This run uses the ASAP7 PDK with modified .lib files. The gates' delay, capacitance and power values were changed, so the results differ from those of the original ASAP7. The other PDK files (.lef, .gds, wire RC) are unchanged.

<file path="config.mk">
export PLATFORM = asap7
export DESIGN_NAME = nibble_descrambler
export DESIGN_NICKNAME = d
export VERILOG_FILES = /design/src/rtl/descrambler_pkg.sv /design/src/rtl/nibble_fifo.sv /design/src/rtl/nibble_descrambler.sv
export SDC_FILE = /design/constraint.sdc
export NUM_CORES = 1
export LEC_CHECK = 0
export BC_NLDM_LIB_FILES = /design/modified/asap7sc7p5t_AO_RVT_FF_nldm_211120.lib /design/modified/asap7sc7p5t_INVBUF_RVT_FF_nldm_220122.lib /design/modified/asap7sc7p5t_OA_RVT_FF_nldm_211120.lib /design/modified/asap7sc7p5t_SIMPLE_RVT_FF_nldm_211120.lib /design/modified/asap7sc7p5t_SEQ_RVT_FF_nldm_220123.lib
export BUFFER_PORTS_ARGS = -buffer_cell BUFx2_ASAP7_75t_R
export CORE_MARGIN = 1.5
export CORE_UTILIZATION = 30
export CORNER = BC
export DETAILED_ROUTE_END_ITERATION = 8
export SYNTH_ARGS = -nofsm -noshare
export SYNTH_HDL_FRONTEND = slang
export SYNTH_SLANG_ARGS = --single-unit
</file>
<file path="constraint.sdc">
# times in ps, capacitances in fF
create_clock -name CLK -period 170 [get_ports CLK]
set_input_delay 51 -clock CLK [delete_from_list [all_inputs] [get_ports CLK]]
set_output_delay 51 -clock CLK [all_outputs]
set_load 5 [all_outputs]
</file>
<file path="src/rtl/descrambler_pkg.sv">
// Shared definitions for the 4-bit scrambler/descrambler pair.
// The lfsr_step function is the single source of truth for the keystream
// polynomial so transmit and receive sides stay bit-identical.
package descrambler_pkg;

  localparam int LFSR_W = 4;

  // One scrambled or plain data nibble.
  typedef logic [LFSR_W-1:0] nibble_t;

  // Keystream register value after reset; also the first key used.
  localparam nibble_t LFSR_INIT = 4'd1;

  // Advance the keystream by one position.
  // Sequence from 1: 1, 9, D, F, E, 7, ...
  // A state of 0 maps to 0 (lock-up), which the top level flags.
  function automatic nibble_t lfsr_step(input nibble_t r);
    nibble_t nxt;
    if (r[0]) begin
      nxt = {1'b1, r[3:2], ~r[1]};
    end else begin
      nxt = {1'b0, r[3:1]};
    end
    return nxt;
  endfunction

endpackage

</file>
<file path="src/rtl/nibble_fifo.sv">
// Small synchronous FIFO of nibbles.
// DEPTH must be a power of two and at least 2 so the pointers wrap for
// free. Write and read may happen in the same cycle when neither full nor
// empty blocks them; occupancy is then unchanged. Head is the oldest entry
// straight from the storage array, with no bypass from the write port.
module nibble_fifo
  import descrambler_pkg::*;
#(
  parameter int DEPTH = 4
) (
  input  logic    clk,
  input  logic    rst_n,
  input  logic    enq,
  input  nibble_t data,
  input  logic    deq,
  output logic    full,
  output logic    empty,
  output nibble_t head
);

  localparam int AW = $clog2(DEPTH);
  localparam logic [AW:0] FULL_OCC = (AW + 1)'(DEPTH);

  nibble_t        mem [DEPTH];
  logic [AW-1:0]  wr_ptr;
  logic [AW-1:0]  rd_ptr;
  logic [AW:0]    occ;
  logic           do_enq;
  logic           do_deq;

  // Requests are re-qualified here so the FIFO stays safe on its own.
  assign full   = (occ == FULL_OCC);
  assign empty  = (occ == '0);
  assign do_enq = enq & ~full;
  assign do_deq = deq & ~empty;
  assign head   = mem[rd_ptr];

  // Storage write; contents need no reset because occupancy gates reads.
  always_ff @(posedge clk) begin
    if (rst_n && do_enq) begin
      mem[wr_ptr] <= data;
    end
  end

  // Pointer and occupancy bookkeeping; pointers wrap modulo DEPTH.
  always_ff @(posedge clk) begin
    if (!rst_n) begin
      wr_ptr <= '0;
      rd_ptr <= '0;
      occ    <= '0;
    end else begin
      if (do_enq) begin
        wr_ptr <= wr_ptr + 1'b1;
      end
      if (do_deq) begin
        rd_ptr <= rd_ptr + 1'b1;
      end
      case ({do_enq, do_deq})
        2'b10:   occ <= occ + 1'b1;
        2'b01:   occ <= occ - 1'b1;
        default: occ <= occ;
      endcase
    end
  end

endmodule

</file>
<file path="src/rtl/nibble_descrambler.sv">
// Receive-side descrambler: buffers scrambled nibbles and XORs the head
// with a 4-bit LFSR keystream identical to the transmit side.
// Optional feature macro: DESCRAMBLER_CNT_EN adds an 8-bit saturating
// delivered-nibble counter and its count port.
//
// Handshake: every method has an EN_x input and a RDY_x output. An EN_x
// takes effect on the rising clock edge only when RDY_x is high in that
// same cycle; an EN_x seen while RDY_x is low is silently ignored. RDY_x
// and out depend on registered state only, never on any EN_x.
module nibble_descrambler
  import descrambler_pkg::*;
#(
  parameter int DEPTH = 4
) (
  input  logic       CLK,
  input  logic       RST_N,
  input  logic [3:0] in_data,
  input  logic       EN_in,
  output logic       RDY_in,
  input  logic [3:0] seed_value,
  input  logic       EN_seed,
  output logic       RDY_seed,
  input  logic       EN_out,
  output logic [3:0] out,
  output logic       RDY_out,
  output logic       seed_err
`ifdef DESCRAMBLER_CNT_EN
  ,
  output logic [7:0] count
`endif
);

  nibble_t lfsr;
  nibble_t head;
  logic    fifo_full;
  logic    fifo_empty;
  logic    do_enq;
  logic    do_deq;
  logic    do_seed;

  // Ready derivation. Seeding is only allowed at a stream boundary so a
  // new key can never apply to nibbles already buffered under the old one.
  assign RDY_in   = ~fifo_full;
  assign RDY_out  = ~fifo_empty;
  assign RDY_seed = fifo_empty;

  assign do_enq  = EN_in   & RDY_in;
  assign do_deq  = EN_out  & RDY_out;
  assign do_seed = EN_seed & RDY_seed;

  // The key for the head nibble is the current lfsr value.
  assign out = RDY_out ? (head ^ lfsr) : 4'd0;

  nibble_fifo #(
    .DEPTH (DEPTH)
  ) u_fifo (
    .clk   (CLK),
    .rst_n (RST_N),
    .enq   (do_enq),
    .data  (in_data),
    .deq   (do_deq),
    .full  (fifo_full),
    .empty (fifo_empty),
    .head  (head)
  );

  // Keystream register and sticky lock-up flag; seed wins over stepping.
  always_ff @(posedge CLK) begin
    if (!RST_N) begin
      lfsr     <= LFSR_INIT;
      seed_err <= 1'b0;
    end else if (do_seed) begin
      lfsr <= seed_value;
      if (seed_value == 4'd0) begin
        seed_err <= 1'b1;
      end
    end else if (do_deq) begin
      lfsr <= lfsr_step(lfsr);
    end
  end

`ifdef DESCRAMBLER_CNT_EN
  // Delivered-nibble counter: saturates at 255, restarts on a new seed.
  always_ff @(posedge CLK) begin
    if (!RST_N) begin
      count <= 8'd0;
    end else if (do_seed) begin
      count <= 8'd0;
    end else if (do_deq && (count != 8'hFF)) begin
      count <= count + 8'd1;
    end
  end
`else
  // No delivered-nibble counter in this build.
`endif

endmodule

</file>
<file path="asap7_excerpts/config.mk">
# Some lines of asap7/config.mk
# The design's config.mk overrides what is set with ?=.
export DONT_USE_CELLS          = *x1p*_ASAP7* *xp*_ASAP7*
export DONT_USE_CELLS          += SDF* ICG*
export IO_PLACER_H             ?= M4
export IO_PLACER_V             ?= M5
export MIN_ROUTING_LAYER       ?= M2
export MIN_CLK_ROUTING_LAYER   ?= M4
export MAX_ROUTING_LAYER       ?= M7
</file>
<file path="asap7_excerpts/tech.lef">
# Some lines of asap7/lef/asap7_tech_1x_201209.lef
LAYER M2
  TYPE ROUTING ;
  DIRECTION HORIZONTAL ;
  WIDTH 0.018 ;
  PITCH 0.045 0.036 ;
END M2
LAYER M3
  TYPE ROUTING ;
  DIRECTION VERTICAL ;
  PITCH 0.036 ;
  WIDTH 0.018 ;
END M3
LAYER M4
  TYPE ROUTING ;
  DIRECTION HORIZONTAL ;
  PITCH 0.048 ;
  WIDTH 0.024 ;
END M4
LAYER M5
  TYPE ROUTING ;
  DIRECTION VERTICAL ;
  PITCH 0.048 ;
  WIDTH 0.024 ;
END M5
LAYER M6
  TYPE ROUTING ;
  DIRECTION HORIZONTAL ;
  PITCH 0.064 ;
  WIDTH 0.032 ;
END M6
LAYER M7
  TYPE ROUTING ;
  DIRECTION VERTICAL ;
  PITCH 0.064 ;
  WIDTH 0.032 ;
  TYPE ROUTING ;
  DIRECTION VERTICAL ;
END M7
# Some lines of asap7/lef/asap7sc7p5t_28_R_1x_220121a.lef
SITE asap7sc7p5t
  CLASS CORE ;
  SIZE 0.054 BY 0.270 ;
END asap7sc7p5t
</file>
<file path="asap7_excerpts/setRC.tcl">
# Some lines of asap7/setRC.tcl
# Resistance in kohm and capacitance in fF, per um of wire. Final timing uses extracted values instead.
set_layer_rc -layer M2 -resistance 4.62311E-02 -capacitance 1.84542E-01
set_layer_rc -layer M3 -resistance 3.63251E-02 -capacitance 1.53955E-01
set_layer_rc -layer M4 -resistance 2.03083E-02 -capacitance 1.89434E-01
set_layer_rc -layer M5 -resistance 1.93005E-02 -capacitance 1.71593E-01
set_layer_rc -layer M6 -resistance 1.18619E-02 -capacitance 1.76146E-01
set_layer_rc -layer M7 -resistance 1.25311E-02 -capacitance 1.47030E-01
set_wire_rc -signal -resistance 3.23151E-02 -capacitance 1.73323E-01
set_wire_rc -clock -resistance 5.13971E-02 -capacitance 1.44549E-01
</file>
<file path="asap7_excerpts/modified/cells.lib">
/* modified .lib: these are not the original PDK's values */
/* An excerpt, not the whole library; the values are the modified ones that the flow read. Cells:
   for some kinds of gate, the type with the most total area after synthesis (run 1). It also covers
   part of the worst setup path after synthesis (run 1). Some of that path's arcs have their delay
   table, with only the index points near the path's slews and loads. Where several tables fit an
   arc's edges, the slowest sets its delay; tables that set no delay on this path are left out.
   Further tables are examples, with their first few index points only. All files have the units and
   conditions of the first. Everything else is left out. */
/* /design/modified/asap7sc7p5t_AO_RVT_FF_nldm_211120.lib (modified) */
library (asap7sc7p5t_AO_RVT_FF_nldm_211120) {
  delay_model : table_lookup;
  capacitive_load_unit (1,ff);
  leakage_power_unit : "1pW";
  time_unit : "1ps";
  voltage_unit : "1V";
  nom_voltage : 0.77;
  lu_table_template (delay_template_7x7_x1) {
    variable_1 : input_net_transition;
    variable_2 : total_output_net_capacitance;
  }
  cell (AO21x1_ASAP7_75t_R) {
    area : 0.08748;
    leakage_power () {
      value : 175.512;
    }
    pin (Y) {
      direction : output;
      function : "(A1 * A2) + (B)";
      max_capacitance : 46.08;
      timing () {
        related_pin : "A1";
        timing_sense : positive_unate;
        timing_type : combinational;
        cell_rise (delay_template_7x7_x1) {
          index_1 ("5, 10, 20");
          index_2 ("0.72, 1.44, 2.88");
          values ( \
            "14.0283, 16.6162, 21.2515", \
            "15.0271, 17.6193, 22.2485", \
            "16.6809, 19.3205, 23.9989" \
          );
        }
      }
    }
    pin (A1) {
      direction : input;
      capacitance : 0.886611;
      rise_capacitance : 0.886611;
      fall_capacitance : 0.874584;
    }
    pin (A2) {
      direction : input;
      capacitance : 0.906867;
      rise_capacitance : 0.906867;
      fall_capacitance : 0.906621;
    }
    pin (B) {
      direction : input;
      capacitance : 0.907282;
      rise_capacitance : 0.89635;
      fall_capacitance : 0.907282;
    }
  }
}
/* /design/modified/asap7sc7p5t_INVBUF_RVT_FF_nldm_220122.lib (modified) */
library (asap7sc7p5t_INVBUF_RVT_FF_nldm_211120) {
  lu_table_template (delay_template_7x7_x1) {
    variable_1 : input_net_transition;
    variable_2 : total_output_net_capacitance;
  }
  cell (BUFx3_ASAP7_75t_R) {
    area : 0.08748;
    pin (Y) {
      direction : output;
      function : "A";
      max_capacitance : 92.16;
      timing () {
        related_pin : "A";
        timing_sense : positive_unate;
        timing_type : combinational;
        cell_rise (delay_template_7x7_x1) {
          index_1 ("10, 20, 40");
          index_2 ("5.76, 11.52");
          values ( \
            "15.368, 19.9852", \
            "17.7431, 22.3229", \
            "20.9326, 25.5927" \
          );
        }
      }
    }
    pin (A) {
      direction : input;
      capacitance : 0.707383;
      rise_capacitance : 0.707233;
      fall_capacitance : 0.707383;
    }
  }
  cell (BUFx6f_ASAP7_75t_R) {
    area : 0.1458;
    leakage_power () {
      value : 589.702;
    }
    pin (Y) {
      direction : output;
      function : "A";
      max_capacitance : 184.32;
    }
    pin (A) {
      direction : input;
      capacitance : 1.35982;
      rise_capacitance : 1.35982;
      fall_capacitance : 1.35621;
    }
  }
  cell (INVx1_ASAP7_75t_R) {
    area : 0.04374;
    leakage_power () {
      value : 59.3615;
    }
    pin (Y) {
      direction : output;
      function : "!A";
      max_capacitance : 46.08;
      timing () {
        related_pin : "A";
        timing_sense : negative_unate;
        timing_type : combinational;
        cell_rise (delay_template_7x7_x1) {
          index_1 ("5, 10, 20");
          index_2 ("0.72, 1.44, 2.88");
          values ( \
            "4.11845, 5.68443, 8.75088", \
            "5.29046, 7.01793, 10.0706", \
            "6.94907, 9.24368, 12.8594" \
          );
        }
      }
    }
    pin (A) {
      direction : input;
      capacitance : 0.731576;
      rise_capacitance : 0.731535;
      fall_capacitance : 0.731576;
    }
  }
}
/* /design/modified/asap7sc7p5t_OA_RVT_FF_nldm_211120.lib (modified) */
library (asap7sc7p5t_OA_RVT_FF_nldm_211120) {
  lu_table_template (delay_template_7x7_x1) {
    variable_1 : input_net_transition;
    variable_2 : total_output_net_capacitance;
  }
  power_lut_template (power_template_7x7_x1) {
    variable_1 : input_transition_time;
    variable_2 : total_output_net_capacitance;
  }
  cell (OA211x2_ASAP7_75t_R) {
    area : 0.11664;
    leakage_power () {
      value : 315.327;
    }
    pin (Y) {
      direction : output;
      function : "(A1 * B * C) + (A2 * B * C)";
      max_capacitance : 92.16;
      timing () {
        related_pin : "B";
        timing_sense : positive_unate;
        timing_type : combinational;
        when : "(A1 * A2 * C)";
        cell_fall (delay_template_7x7_x1) {
          index_1 ("5, 10, 20");
          index_2 ("1.44, 2.88, 5.76");
          values ( \
            "22.2467, 24.7513, 28.7299", \
            "23.6244, 26.1262, 30.1139", \
            "26.3455, 28.8509, 32.8402" \
          );
        }
      }
      internal_power () {
        related_pin : "C";
        when : "(!A1 * A2 * B)";
        rise_power (power_template_7x7_x1) {
          index_1 ("5, 10");
          index_2 ("1.44, 2.88, 5.76");
          values ( \
            "0.147541, 0.151398, 0.157335", \
            "0.146173, 0.1499, 0.155887" \
          );
        }
      }
    }
    pin (A1) {
      direction : input;
      capacitance : 0.535754;
      rise_capacitance : 0.531273;
      fall_capacitance : 0.535754;
    }
    pin (A2) {
      direction : input;
      capacitance : 0.564715;
      rise_capacitance : 0.564366;
      fall_capacitance : 0.564715;
    }
    pin (B) {
      direction : input;
      capacitance : 0.432647;
      rise_capacitance : 0.432647;
      fall_capacitance : 0.425988;
    }
    pin (C) {
      direction : input;
      capacitance : 0.442788;
      rise_capacitance : 0.442788;
      fall_capacitance : 0.434751;
    }
  }
}
/* /design/modified/asap7sc7p5t_SIMPLE_RVT_FF_nldm_211120.lib (modified) */
library (asap7sc7p5t_SIMPLE_RVT_FF_nldm_250407) {
  lu_table_template (delay_template_7x7) {
    variable_1 : input_net_transition;
    variable_2 : total_output_net_capacitance;
  }
  power_lut_template (power_template_7x7) {
    variable_1 : input_transition_time;
    variable_2 : total_output_net_capacitance;
  }
  cell (AND3x1_ASAP7_75t_R) {
    area : 0.08748;
    cell_leakage_power : 157.337;
    leakage_power () {
      value : 157.337;
    }
    pin (Y) {
      direction : output;
      function : "(A * B * C)";
      max_capacitance : 46.08;
      timing () {
        related_pin : "B";
        timing_sense : positive_unate;
        timing_type : combinational;
        cell_fall (delay_template_7x7) {
          index_1 ("5, 10");
          index_2 ("2.88, 5.76");
          values ( \
            "11.8794, 16.7983", \
            "13.0923, 18.018" \
          );
        }
      }
      internal_power () {
        related_pin : "C";
        rise_power (power_template_7x7) {
          index_1 ("5, 10, 20");
          index_2 ("0.72, 1.44, 2.88");
          values ( \
            "0.235381, 0.241773, 0.249487", \
            "0.228441, 0.234764, 0.242501", \
            "0.222001, 0.226138, 0.23303" \
          );
        }
      }
    }
    pin (A) {
      direction : input;
      capacitance : 0.679455;
      rise_capacitance : 0.678519;
      fall_capacitance : 0.679455;
    }
    pin (B) {
      direction : input;
      capacitance : 0.636945;
      rise_capacitance : 0.636945;
      fall_capacitance : 0.625327;
    }
    pin (C) {
      direction : input;
      capacitance : 0.671234;
      rise_capacitance : 0.671234;
      fall_capacitance : 0.658817;
    }
  }
  cell (NAND2x1_ASAP7_75t_R) {
    area : 0.08748;
    cell_leakage_power : 149.697;
    leakage_power () {
      value : 149.697;
    }
    pin (Y) {
      direction : output;
      function : "(!A) + (!B)";
      max_capacitance : 46.08;
      timing () {
        related_pin : "B";
        timing_sense : negative_unate;
        timing_type : combinational;
        cell_fall (delay_template_7x7) {
          index_1 ("10, 20, 40");
          index_2 ("0.72, 1.44, 2.88");
          values ( \
            "5.46885, 7.08123, 9.73843", \
            "6.62329, 8.76363, 12.1649", \
            "7.93219, 10.8046, 15.3036" \
          );
        }
      }
    }
    pin (A) {
      direction : input;
      capacitance : 1.18688;
      rise_capacitance : 1.18688;
      fall_capacitance : 1.14984;
    }
    pin (B) {
      direction : input;
      capacitance : 1.1886;
      rise_capacitance : 1.18683;
      fall_capacitance : 1.1886;
    }
  }
  cell (NOR2x1_ASAP7_75t_R) {
    area : 0.08748;
    cell_leakage_power : 117.893;
    leakage_power () {
      value : 117.893;
    }
    pin (Y) {
      direction : output;
      function : "(!A * !B)";
      max_capacitance : 46.08;
      timing () {
        related_pin : "A";
        timing_sense : negative_unate;
        timing_type : combinational;
        cell_rise (delay_template_7x7) {
          index_1 ("5, 10");
          index_2 ("0.72, 1.44, 2.88");
          values ( \
            "7.13901, 9.12662, 13.0141", \
            "8.42133, 10.4724, 14.3794" \
          );
        }
      }
    }
    pin (A) {
      direction : input;
      capacitance : 1.32912;
      rise_capacitance : 1.28436;
      fall_capacitance : 1.32912;
    }
    pin (B) {
      direction : input;
      capacitance : 1.34711;
      rise_capacitance : 1.34711;
      fall_capacitance : 1.34472;
    }
  }
  cell (OR3x1_ASAP7_75t_R) {
    area : 0.08748;
    cell_leakage_power : 204.587;
    leakage_power () {
      value : 204.587;
    }
    pin (Y) {
      direction : output;
      function : "(A) + (B) + (C)";
      max_capacitance : 46.08;
      timing () {
        related_pin : "C";
        timing_sense : positive_unate;
        timing_type : combinational;
        cell_fall (delay_template_7x7) {
          index_1 ("10, 20");
          index_2 ("0.72, 1.44");
          values ( \
            "19.8072, 22.2707", \
            "21.4418, 23.8939" \
          );
        }
      }
    }
    pin (A) {
      direction : input;
      capacitance : 0.830193;
      rise_capacitance : 0.830193;
      fall_capacitance : 0.828633;
    }
    pin (B) {
      direction : input;
      capacitance : 0.778747;
      rise_capacitance : 0.763854;
      fall_capacitance : 0.778747;
    }
    pin (C) {
      direction : input;
      capacitance : 0.82076;
      rise_capacitance : 0.804117;
      fall_capacitance : 0.82076;
    }
  }
  cell (XNOR2x2_ASAP7_75t_R) {
    area : 0.16038;
    cell_leakage_power : 358.127;
    leakage_power () {
      value : 358.127;
    }
    pin (Y) {
      direction : output;
      function : "(A * B) + (!A * !B)";
      max_capacitance : 92.16;
      timing () {
        related_pin : "A";
        timing_sense : non_unate;
        timing_type : combinational;
        cell_rise (delay_template_7x7) {
          index_1 ("5, 10");
          index_2 ("1.44, 2.88, 5.76");
          values ( \
            "14.3074, 15.8719, 18.6807", \
            "15.1046, 16.6728, 19.4788" \
          );
        }
      }
    }
    pin (A) {
      direction : input;
      capacitance : 1.10388;
      rise_capacitance : 1.09735;
      fall_capacitance : 1.10388;
    }
    pin (B) {
      direction : input;
      capacitance : 1.03463;
      rise_capacitance : 1.03463;
      fall_capacitance : 0.936581;
    }
  }
}
/* /design/modified/asap7sc7p5t_SEQ_RVT_FF_nldm_220123.lib (modified) */
library (asap7sc7p5t_SEQ_RVT_FF_nldm_220123) {
  lu_table_template (delay_template_7x7) {
    variable_1 : input_net_transition;
    variable_2 : total_output_net_capacitance;
  }
  power_lut_template (passive_power_template_7x1) {
    variable_1 : input_transition_time;
  }
  cell (DFFHQNx1_ASAP7_75t_R) {
    area : 0.2916;
    leakage_power () {
      value : 390.308;
    }
    pin (QN) {
      direction : output;
      function : "IQN";
      max_capacitance : 46.08;
      timing () {
        related_pin : "CLK";
        timing_sense : non_unate;
        timing_type : rising_edge;
        cell_rise (delay_template_7x7) {
          index_1 ("5, 10");
          index_2 ("0.72, 1.44");
          values ( \
            "35.1051, 38.5696", \
            "36.7409, 40.1641" \
          );
        }
      }
    }
    pin (CLK) {
      direction : input;
      capacitance : 0.636852;
      rise_capacitance : 0.631288;
      fall_capacitance : 0.636852;
      internal_power () {
        when : "(!D * !QN)";
        fall_power (passive_power_template_7x1) {
          index_1 ("5, 10");
          values ( \
            "0.678842, 0.673363" \
          );
        }
      }
    }
    pin (D) {
      direction : input;
      capacitance : 0.758047;
      rise_capacitance : 0.758047;
      fall_capacitance : 0.755492;
    }
    ff (IQN,IQNN) {
      clocked_on : "CLK";
      next_state : "!D";
    }
  }
}
</file>
(results with the modified .lib)
Word-level counts from Yosys, hierarchy flattened
Memories as Yosys holds them, arrays and structs flattened. A register that Yosys moved wholly into a read port is not among the register bits. Index checks and enable logic that the tools add are counted.

Output and inout port bits: 8. Memories kept: 1. Bits in latches: 0. Logic and storage cells: 37. Input port bits: 13. RAM bits: 16. Memory bits (read-only): 0. Register bits after elaboration: 12.

Bitwise logic cells: 9. Reduce and logical (&&, ||, !) cells: 6. Divide/modulo/power cells: 0. $add $sub $neg: 4. Muxes and demuxes: 9. Eq/ne operators: 3. Shift-type cells: 0. Multiply operators: 0. $lt $le $gt $ge: 0.

Memories: u_fifo.mem (depth 4, width 4, rd ports 1, clocked after Yosys merged registers in 1, write ports 1, line nibble_fifo.sv:24) `nibble_t mem [DEPTH];`.

Operators with widths (number): two-way mux 4 bit (4); one-hot mux 3 bit (2 select lines) (1); bitwise AND 1 bit (5); adder 2 x 1 -> 2 bit (second input constant) (2); zero test 4 bit (1); two-way mux 2 bit (2); nonzero test 2 bit (2); bitwise XOR 4 bit (1); adder 3 x 1 -> 3 bit (second input constant) (1); equality test 3 bit (second input constant) (1); zero test 3 bit (1); NOT 1 bit (3); subtractor 3 x 1 -> 3 bit (second input constant) (1); equality test 2 x 1 -> 1 bit (second input constant) (1); equality test 2 bit (second input constant) (1); two-way mux 1 bit (2); AND reduction 2 bit (1); logical AND 1 bit (1).

Logic depth before layout (Yosys ltp)
Gate-level depths: netlist (run 1).

Word-level depth: 7. Depth in mapped cells: 7. Depth with buffers taken out: 5.

Cells and area by module
Synthesis (run 1) repeated with hierarchy kept, for this count alone.

Cell total of the unflattened synthesis: 185. Area total of the unflattened synthesis: 23.197 um2.

Modules (own cells, without submodules): nibble_fifo (area each 18.050 um2, instances 1, seq. area each 7.290 um2, cells an instance 143); nibble_descrambler (area each 5.147 um2, instances 1, seq. area each 1.458 um2, cells an instance 42).

Worst setup path before layout (run 1)
Ideal clock, no wire load.

Kind: reg-to-output. Start point: register with a tool-made name. End point: output port out[2]. Setup slack: -18.1 ps. Path buffers: 2. Required time: 119.0 ps. Stages on the path, launching flop included: 7. Arrival: 137.1 ps. Path through: DFFHQNx1 -> BUFx3 -> BUFx2 -> NAND2x1 -> OA211x2 -> OR3x1 -> AND3x1.

RTL lines: end: declaration (line nibble_descrambler.sv:24) `output logic [3:0] out,`.

Cells and area after synthesis (run 1), for the excerpt's cell types
Instances and area: DFFHQNx1 (number 30, area of all instances 8.748 um2); AND3x1 (number 22, area of all instances 1.925 um2); OA211x2 (number 12, area of all instances 1.400 um2); OR3x1 (number 15, area of all instances 1.312 um2); AO21x1 (number 14, area of all instances 1.225 um2); INVx1 (number 25, area of all instances 1.094 um2); NAND2x1 (number 11, area of all instances 0.962 um2); NOR2x1 (number 6, area of all instances 0.525 um2); XNOR2x2 (number 3, area of all instances 0.481 um2); BUFx6f (number 3, area of all instances 0.437 um2); BUFx3 (number 4, area of all instances 0.350 um2); other types (17) (number 40, area of all instances 4.768 um2); all cells (number 185, area of all instances 23.226 um2).

Slew, load and delay along the worst setup path after synthesis (run 1)
Ideal clock, no wire load.

Kind: reg-to-output. Clock arrival at the launching flip-flop: 0.0 ps.

Arcs: DFFHQNx1 (pins CLK -> QN, edges rise -> rise, input slew 0.0 ps, load 0.71 fF, cell delay 33.4 ps, arrival at the output 33.4 ps); BUFx3 (pins A -> Y, edges rise -> rise, input slew 13.0 ps, load 7.71 fF, cell delay 17.6 ps, arrival at the output 51.1 ps); BUFx2 (pins A -> Y, edges rise -> rise, input slew 16.1 ps, load 6.89 fF, cell delay 20.8 ps, arrival at the output 71.9 ps); NAND2x1 (pins B -> Y, edges rise -> fall, input slew 20.3 ps, load 0.43 fF, cell delay 5.8 ps, arrival at the output 77.7 ps); OA211x2 (pins B -> Y, edges fall -> fall, input slew 7.2 ps, load 1.89 fF, cell delay 23.6 ps, arrival at the output 101.3 ps); OR3x1 (pins C -> Y, edges fall -> fall, input slew 10.8 ps, load 0.63 fF, cell delay 19.6 ps, arrival at the output 120.9 ps); AND3x1 (pins B -> Y, edges fall -> fall, input slew 7.8 ps, load 5.00 fF, cell delay 16.2 ps, arrival at the output 137.1 ps).

Arrival: 137.1 ps. Required time: 119.0 ps. Setup slack: -18.1 ps.

(results with the modified .lib)
==> flow_summary.toml, run 1 <==
[status]
failed_checks = "setup timing"
run_status = "complete, but fails checks"

[place]
detailed_placement_hpwl_um = 348
dp_cells = 273
port-buffer-count = 20
routabilityCongestion = 0.541

[logic_synthesis]
ys_types = 28
synth.cells.most_frequent = "DFFHQNx1, INVx1, AND3x1"
mappedNetlistNets = 198
synth_seq_area_share_pct = 37.7
synth_top_area_share_pct = 37.7
syn-cell-area_um2 = 23.2
yosys_register_bits = 30
postSynthAreaPerCell_um2 = 0.126
yosys_warnings = 1
async_reset_ff_share_pct = 0
yosysTopAreaCell = "DFFHQNx1"
dominant_synthesized_flop_cell = "DFFHQNx1"
ys_top_cells_by_area = "DFFHQNx1, AND3x1, OA211x2"
netlist_instances = 185
post-synth-top-count-cell = "DFFHQNx1"

[critical_path]
r2r_slack_ps = 6
critical_path_required_ps = 119
critical_path.startpoint_type = "flop"
critPathKind = "flop to output pin"
critical_path.endpoint_type = "output pin"
reg2reg_from = "u_fifo.occ[1]"
rr_worst_depth = 7
critical_path_peak_fanout = 8
worst_endpoint_data_arrival_time_ps = 174
worstReg2RegEnd = "seed_err"

[sta]
worstMarginPinSlew_ps = 36.9
setup_repair_after_global_routing_missed_its_margin = "true"
finalSetupViolations = 7
worst_hold_slack_ps = 32.4
finalWorstSetupSlack_ps = -54.6
max_clock_freq_ghz = 4.45
period_needed_ps = 225
report.final.hold_viol_count = 0
final-max-slew-violation-count = 0
min_period_over_period_pct = 132
totalNegativeSetupSlack_ps = -242
relSlewSlack_pct = 88.5
timing.clock.skew_ps = 2.85

[clock_tree]
latest_clock_arrival_within_the_worst_skew_pair_ps = 34
tritoncts_num_sinks = 30
root_buffer = "BUFx2"
clock_tree.buffer_depth = 2
htree_levels = 2
clkTransAtPathRegs_ps = 25
tritoncts.num_buffers = 5
cts_tree = "done"
quantity_of_hold_fixing_buffers_added_after_cts = 0

[power]
power.density_nw_per_um2 = 32500
cellLeakagePower_nw = 48.3
power.total_mw = 0.950
ir_drop_uv = 5380

[layout]
layout.cells.non_filler = 289
layout-area-overhead-vs-synth_pct = 25.8
fillers = 383
nNetsFinal = 237
antenna_diodes = 0
layout-drive-gt1-share_pct = 41.3
utilization_pct = 38.7

[floorplan]
die_area_um2 = 139
coreArea_um2 = 75.6
die_height_um = 11.8
initial_core_util_pct = 30.7
rows = 32
die_w_um = 11.8
design.portCount = 21

[routing]
vias_per_cell = 5.95
drtIter0Drc = 59
final_ant_viol_nets = 0
initial_drt_pass_iterations = 3
via_count = 1720
routed_wire_length_um = 450
wire_per_inst_um = 1.56
post_detailed_route_drc_marker_count = 0

[hold_path]
worstHoldStart = "in_data[1]"
holdPathStages = 2
hold-path-endpoint = "u_fifo.mem[0][1]"
worst_hold_path_type = "input pin to flop"

[grt]
gr-usage-all-layers_pct = 4.19
globalRouteOverflowTotal = 0
first_global_vias = 1591
pin_count_of_the_biggest_net_entering_global_routing = 14
grt_pass1_wl_um = 739

[job]
drv.max_cap_violation_count = 0
## per-stage QoR
step | cell area, µm² | setup slack (ps)
after CTS | 29.0 | -54.9
after global routing | 29.2 | -59.7
after detailed placement | 27.0 | -17.1
final | 29.2 | -54.6
after global placement | 27.0 | -16.2
after floorplan | 23.6 | -8.40
## report_power, final
group          total (mW)  switching [mW]  internal (mW)  leakage (nW)
registers           0.383          0.0376          0.346          12.4
logic               0.378           0.214          0.164          34.6
clock network       0.189           0.120         0.0690          1.41
total               0.950           0.372          0.578          48.3
## logic make-up after synthesis
kind of cell	synth area share, %
AOI/OAI and AO/OA	19.2
xor gates and xnor gates	2.76
buffers and inverters	10.5
DFF	37.7
and+or+nand+nor	29.9
## worst max-delay path by stage
stage | end | slack [ps] | cells after the start
floorplan | out[2] | -8 | 6
global placement | out[3] | -16 | 6
detailed placement | out[3] | -17 | 6
CTS | out[3] | -55 | 6
global route | out[3] | -60 | 6
finish | out[3] | -55 | 6
## state kept, by name (all words and copies together) (netlist names), named ones only
name	cells
u_fifo.rd_ptr	2
lfsr	4
u_fifo.wr_ptr	2
u_fifo.occ	3
u_fifo.mem	16
seed_err	1
## cell usage in the layout (no fill, tap or decap)
master,n
NOR2x1,6
OR3x2,2
AO21x1,14
AOI21x1,2
BUFx12f,1
OR2x2,1
AND3x1,18
XOR2x2,1
AO221x1,1
BUFx3,17
AND3x2,2
INVx1,25
OR5x1,1
NAND2x2,4
AOI22x1,1
AND2x2,4
BUFx16f,1
DFFHQNx1,30
OAI21x1,6
INVx3,2
BUFx6f,10
OA211x2,12
AND4x1,2
BUFx2,19
AND4x2,4
AND3x4,3
NAND2x1,11
OR3x1,15
XNOR2x2,3
OA21x2,6
INVx8,1
## worst max-delay path, cell delays in order, from the launching register on
cell and delay (ps):
DFFHQNx1 47, BUFx6f 17, NAND2x1 5, OA211x2 24, OR3x1 21, AND3x4 13
BUFx6f 11
## repair_timing
item,in CTS,in global routing
hold endpoints to repair,0,0
setup buffers,5,4
gates resized for setup,24,2
pin swaps,9,5
setup endpoints to repair,7,7
gates cloned,1,0
## routing by layer
metal | vias up | wire, µm | global-route usage (%)
M7 | - | 0 | 0
M6 | 0 | 0 | 0
M5 | 0 | 26 | 2.24
M4 | 21 | 20 | 1.19
M3 | 74 | 219 | 8.13
M2 | 917 | 183 | 8.95
M1 | 708 | - | -
## cell type report
| cell class | count | area, µm² | area share, % |
|---|---|---|---|
| Clock buffer | 6 | 0.685 | 2.35 |
| Sequential cell | 30 | 8.75 | 29.9 |
| Tap cell | 64 | 1.87 | 6.39 |
| Inverter | 26 | 1.24 | 4.24 |
| Timing Repair Buffer | 42 | 4.23 | 14.5 |
| Clock inverter | 2 | 0.146 | 0.499 |
| Multi-Input combinational cell | 119 | 12.3 | 42.1 |
Note: power is estimated with default switching activity, not from simulation.
==> inputs of run 2 (changes only) <==
==> constraint.sdc (replaced) <==
# times in ps, capacitances in fF
create_clock -name CLK -period 220 [get_ports CLK]
set_input_delay 44 -clock CLK [delete_from_list [all_inputs] [get_ports CLK]]
set_output_delay 44 -clock CLK [all_outputs]
set_load 5 [all_outputs]
(results with the modified .lib)
==> flow_summary.toml, run 2 (synthesis gave the netlist of run 1 again) <==
[status]
run_status = "complete, no violations"

[grt]
global_route_track_usage_on_m3_pct = 6.87
globalRoutem2Util_pct = 8.40
grt_pass1_wl_um = 664
pin_count_of_the_biggest_net_entering_global_routing = 18
globalRouteOverflowTotal = 0
grt_use_m4_pct = 1.30
layer_with_the_highest_usage_after_global_routing = "M2"
first_global_vias = 1432
gr-usage-all-layers_pct = 3.76

[job]
drv.max_cap_violation_count = 0

[routing]
drtIter0Drc = 37
dr_wl_m3_um = 190
m4WireLength_um = 22
vias_per_cell = 5.78
post_detailed_route_drc_marker_count = 0
route.layer.m2.wl_um = 175
routed_wire_length_um = 411
final_ant_viol_nets = 0
initial_drt_pass_iterations = 3
via_count = 1555
wire_per_inst_um = 1.53

[floorplan]
initial_core_util_pct = 30.7
die_w_um = 11.8
rows = 32
design.portCount = 21
die_area_um2 = 139
die_height_um = 11.8
coreArea_um2 = 75.6

[place]
dpl_cell_area_um2 = 25.5
routabilityCongestion = 0.529
detailed_placement_hpwl_um = 324
port-buffer-count = 20

[clock_tree]
tritoncts.num_buffers = 5
clock_tree.buffer_depth = 2
tritoncts_num_sinks = 30
root_buffer = "BUFx2"
quantity_of_hold_fixing_buffers_added_after_cts = 0
latest_clock_arrival_within_the_worst_skew_pair_ps = 33
clkTransAtPathRegs_ps = 23
cts_tree = "done"
htree_levels = 2

[layout]
largestRegisters = "u_fifo.mem (16), lfsr (4), u_fifo.occ (3)"
max_flop_register = "u_fifo.mem"
antenna_diodes = 0
layout_common_cells = "DFFHQNx1, INVx1, AND3x1, BUFx2, OR3x1"
layout.cells.most_common = "DFFHQNx1"
layout-area-overhead-vs-synth_pct = 13.9
final_cell_area_um2 = 26.4
layout-drive-gt1-share_pct = 34.1
largest_register_ffs = 16
nNetsFinal = 217

[critical_path]
critical_path.endpoint_type = "output pin"
cp_num_buf_inv = 2
critical-path-top-delay-family = "flip-flops"
critical_path.startpoint_type = "flop"
path_cells = "BUFx6f > NAND2x1 > OA211x2 > OR3x1 > AND3x1 > BUFx2"
critical_path_required_ps = 176
critical_path_peak_fanout = 16
critPathKind = "flop to output pin"
slowest_stage = "DFFHQNx1"
cpPeakStageDelay_ps = 43
worst_endpoint_data_arrival_time_ps = 170

[power]
clock_network_power_share_pct = 21.0
power.density_nw_per_um2 = 25200
p_switching_mw = 0.261
ir_drop_uv = 3790
power.share.switching_pct = 39.2
p_seq_share_pct = 45.9
relative_contribution_of_combinational_cells_to_total_power_pct = 33.2
intPower_mw = 0.405
cellLeakagePower_nw = 40.8

[sta]
final-max-slew-violation-count = 0
setup_repair_after_global_routing_missed_its_margin = "false"
relSlewSlack_pct = 79.6
timing.clock.skew_ps = 2.61
min_period_over_period_pct = 97.3
report.final.hold_viol_count = 0
max_clock_freq_ghz = 4.67
finalSetupViolations = 0
totalNegativeSetupSlack_ps = 0
period_needed_ps = 214
worstMarginPinSlew_ps = 65.2

[hold_path]
worst_hold_path_type = "input pin to flop"
[run 2: changes by cell type in the layout (fill, tap and decap cells not counted), sizes merged]
cell  before  now
BUF       48   30
INV       28   26
[run 2: area by class of cell]
class                      count  area (µm²)
timing repair buffer          22        1.74
multi-input combinational    119        12.0
fill                         376        49.1
clock buffer                   8       0.802
tap                           64        1.87
sequential                    30        8.76
inverter                      26        1.24
[run 2: per-stage QoR]
stage	hold slack (ps)	setup slack [ps]	std cells	util (%)	power, mW
CTS	26.3	1.48	269	34.8	0.668
floorplan	40.5	38.9	185	-	0.511
finish	27.1	5.89	269	35.0	0.667
detailed placement	43.3	40.4	261	33.8	0.533
global route	25.2	0.312	269	35.0	0.691
global placement	42.3	40.7	261	33.8	0.532
[run 2: worst paths after layout]
check	from	to	slack, ps	cells after the start
max	flop	out[3]	6	6
min	in_data[0]	u_fifo.mem[0][0]	27	2
max reg2reg	u_fifo.occ[1]	seed_err	57	4
min reg2reg	seed_err	seed_err	43	1
[run 2: power by group through the flow]
stage	clock network, mW	registers (mW)	logic [mW]
3_3_place_gp	0	0.313	0.219
5_1_grt	0.150	0.309	0.233
3_5_place_dp	0	0.313	0.220
4_1_cts	0.143	0.305	0.221
6_report	0.140	0.306	0.221
2_1_floorplan	0	0.301	0.210
[run 2: what timing repair did]
| action | CTS | global route |
|---|---|---|
| setup buffers | 0 | 0 |
| setup endpoints to repair | 0 | 4 |
| gates resized for setup | 0 | 7 |
[run 2: routing by layer]
layer / vias to the layer above / part of all wire, %
M6: 0 / 0
M1: 668 / -
M4: 20 / 5.4
M2: 800 / 43
M5: 0 / 5.4
M3: 67 / 46
M7: - / 0
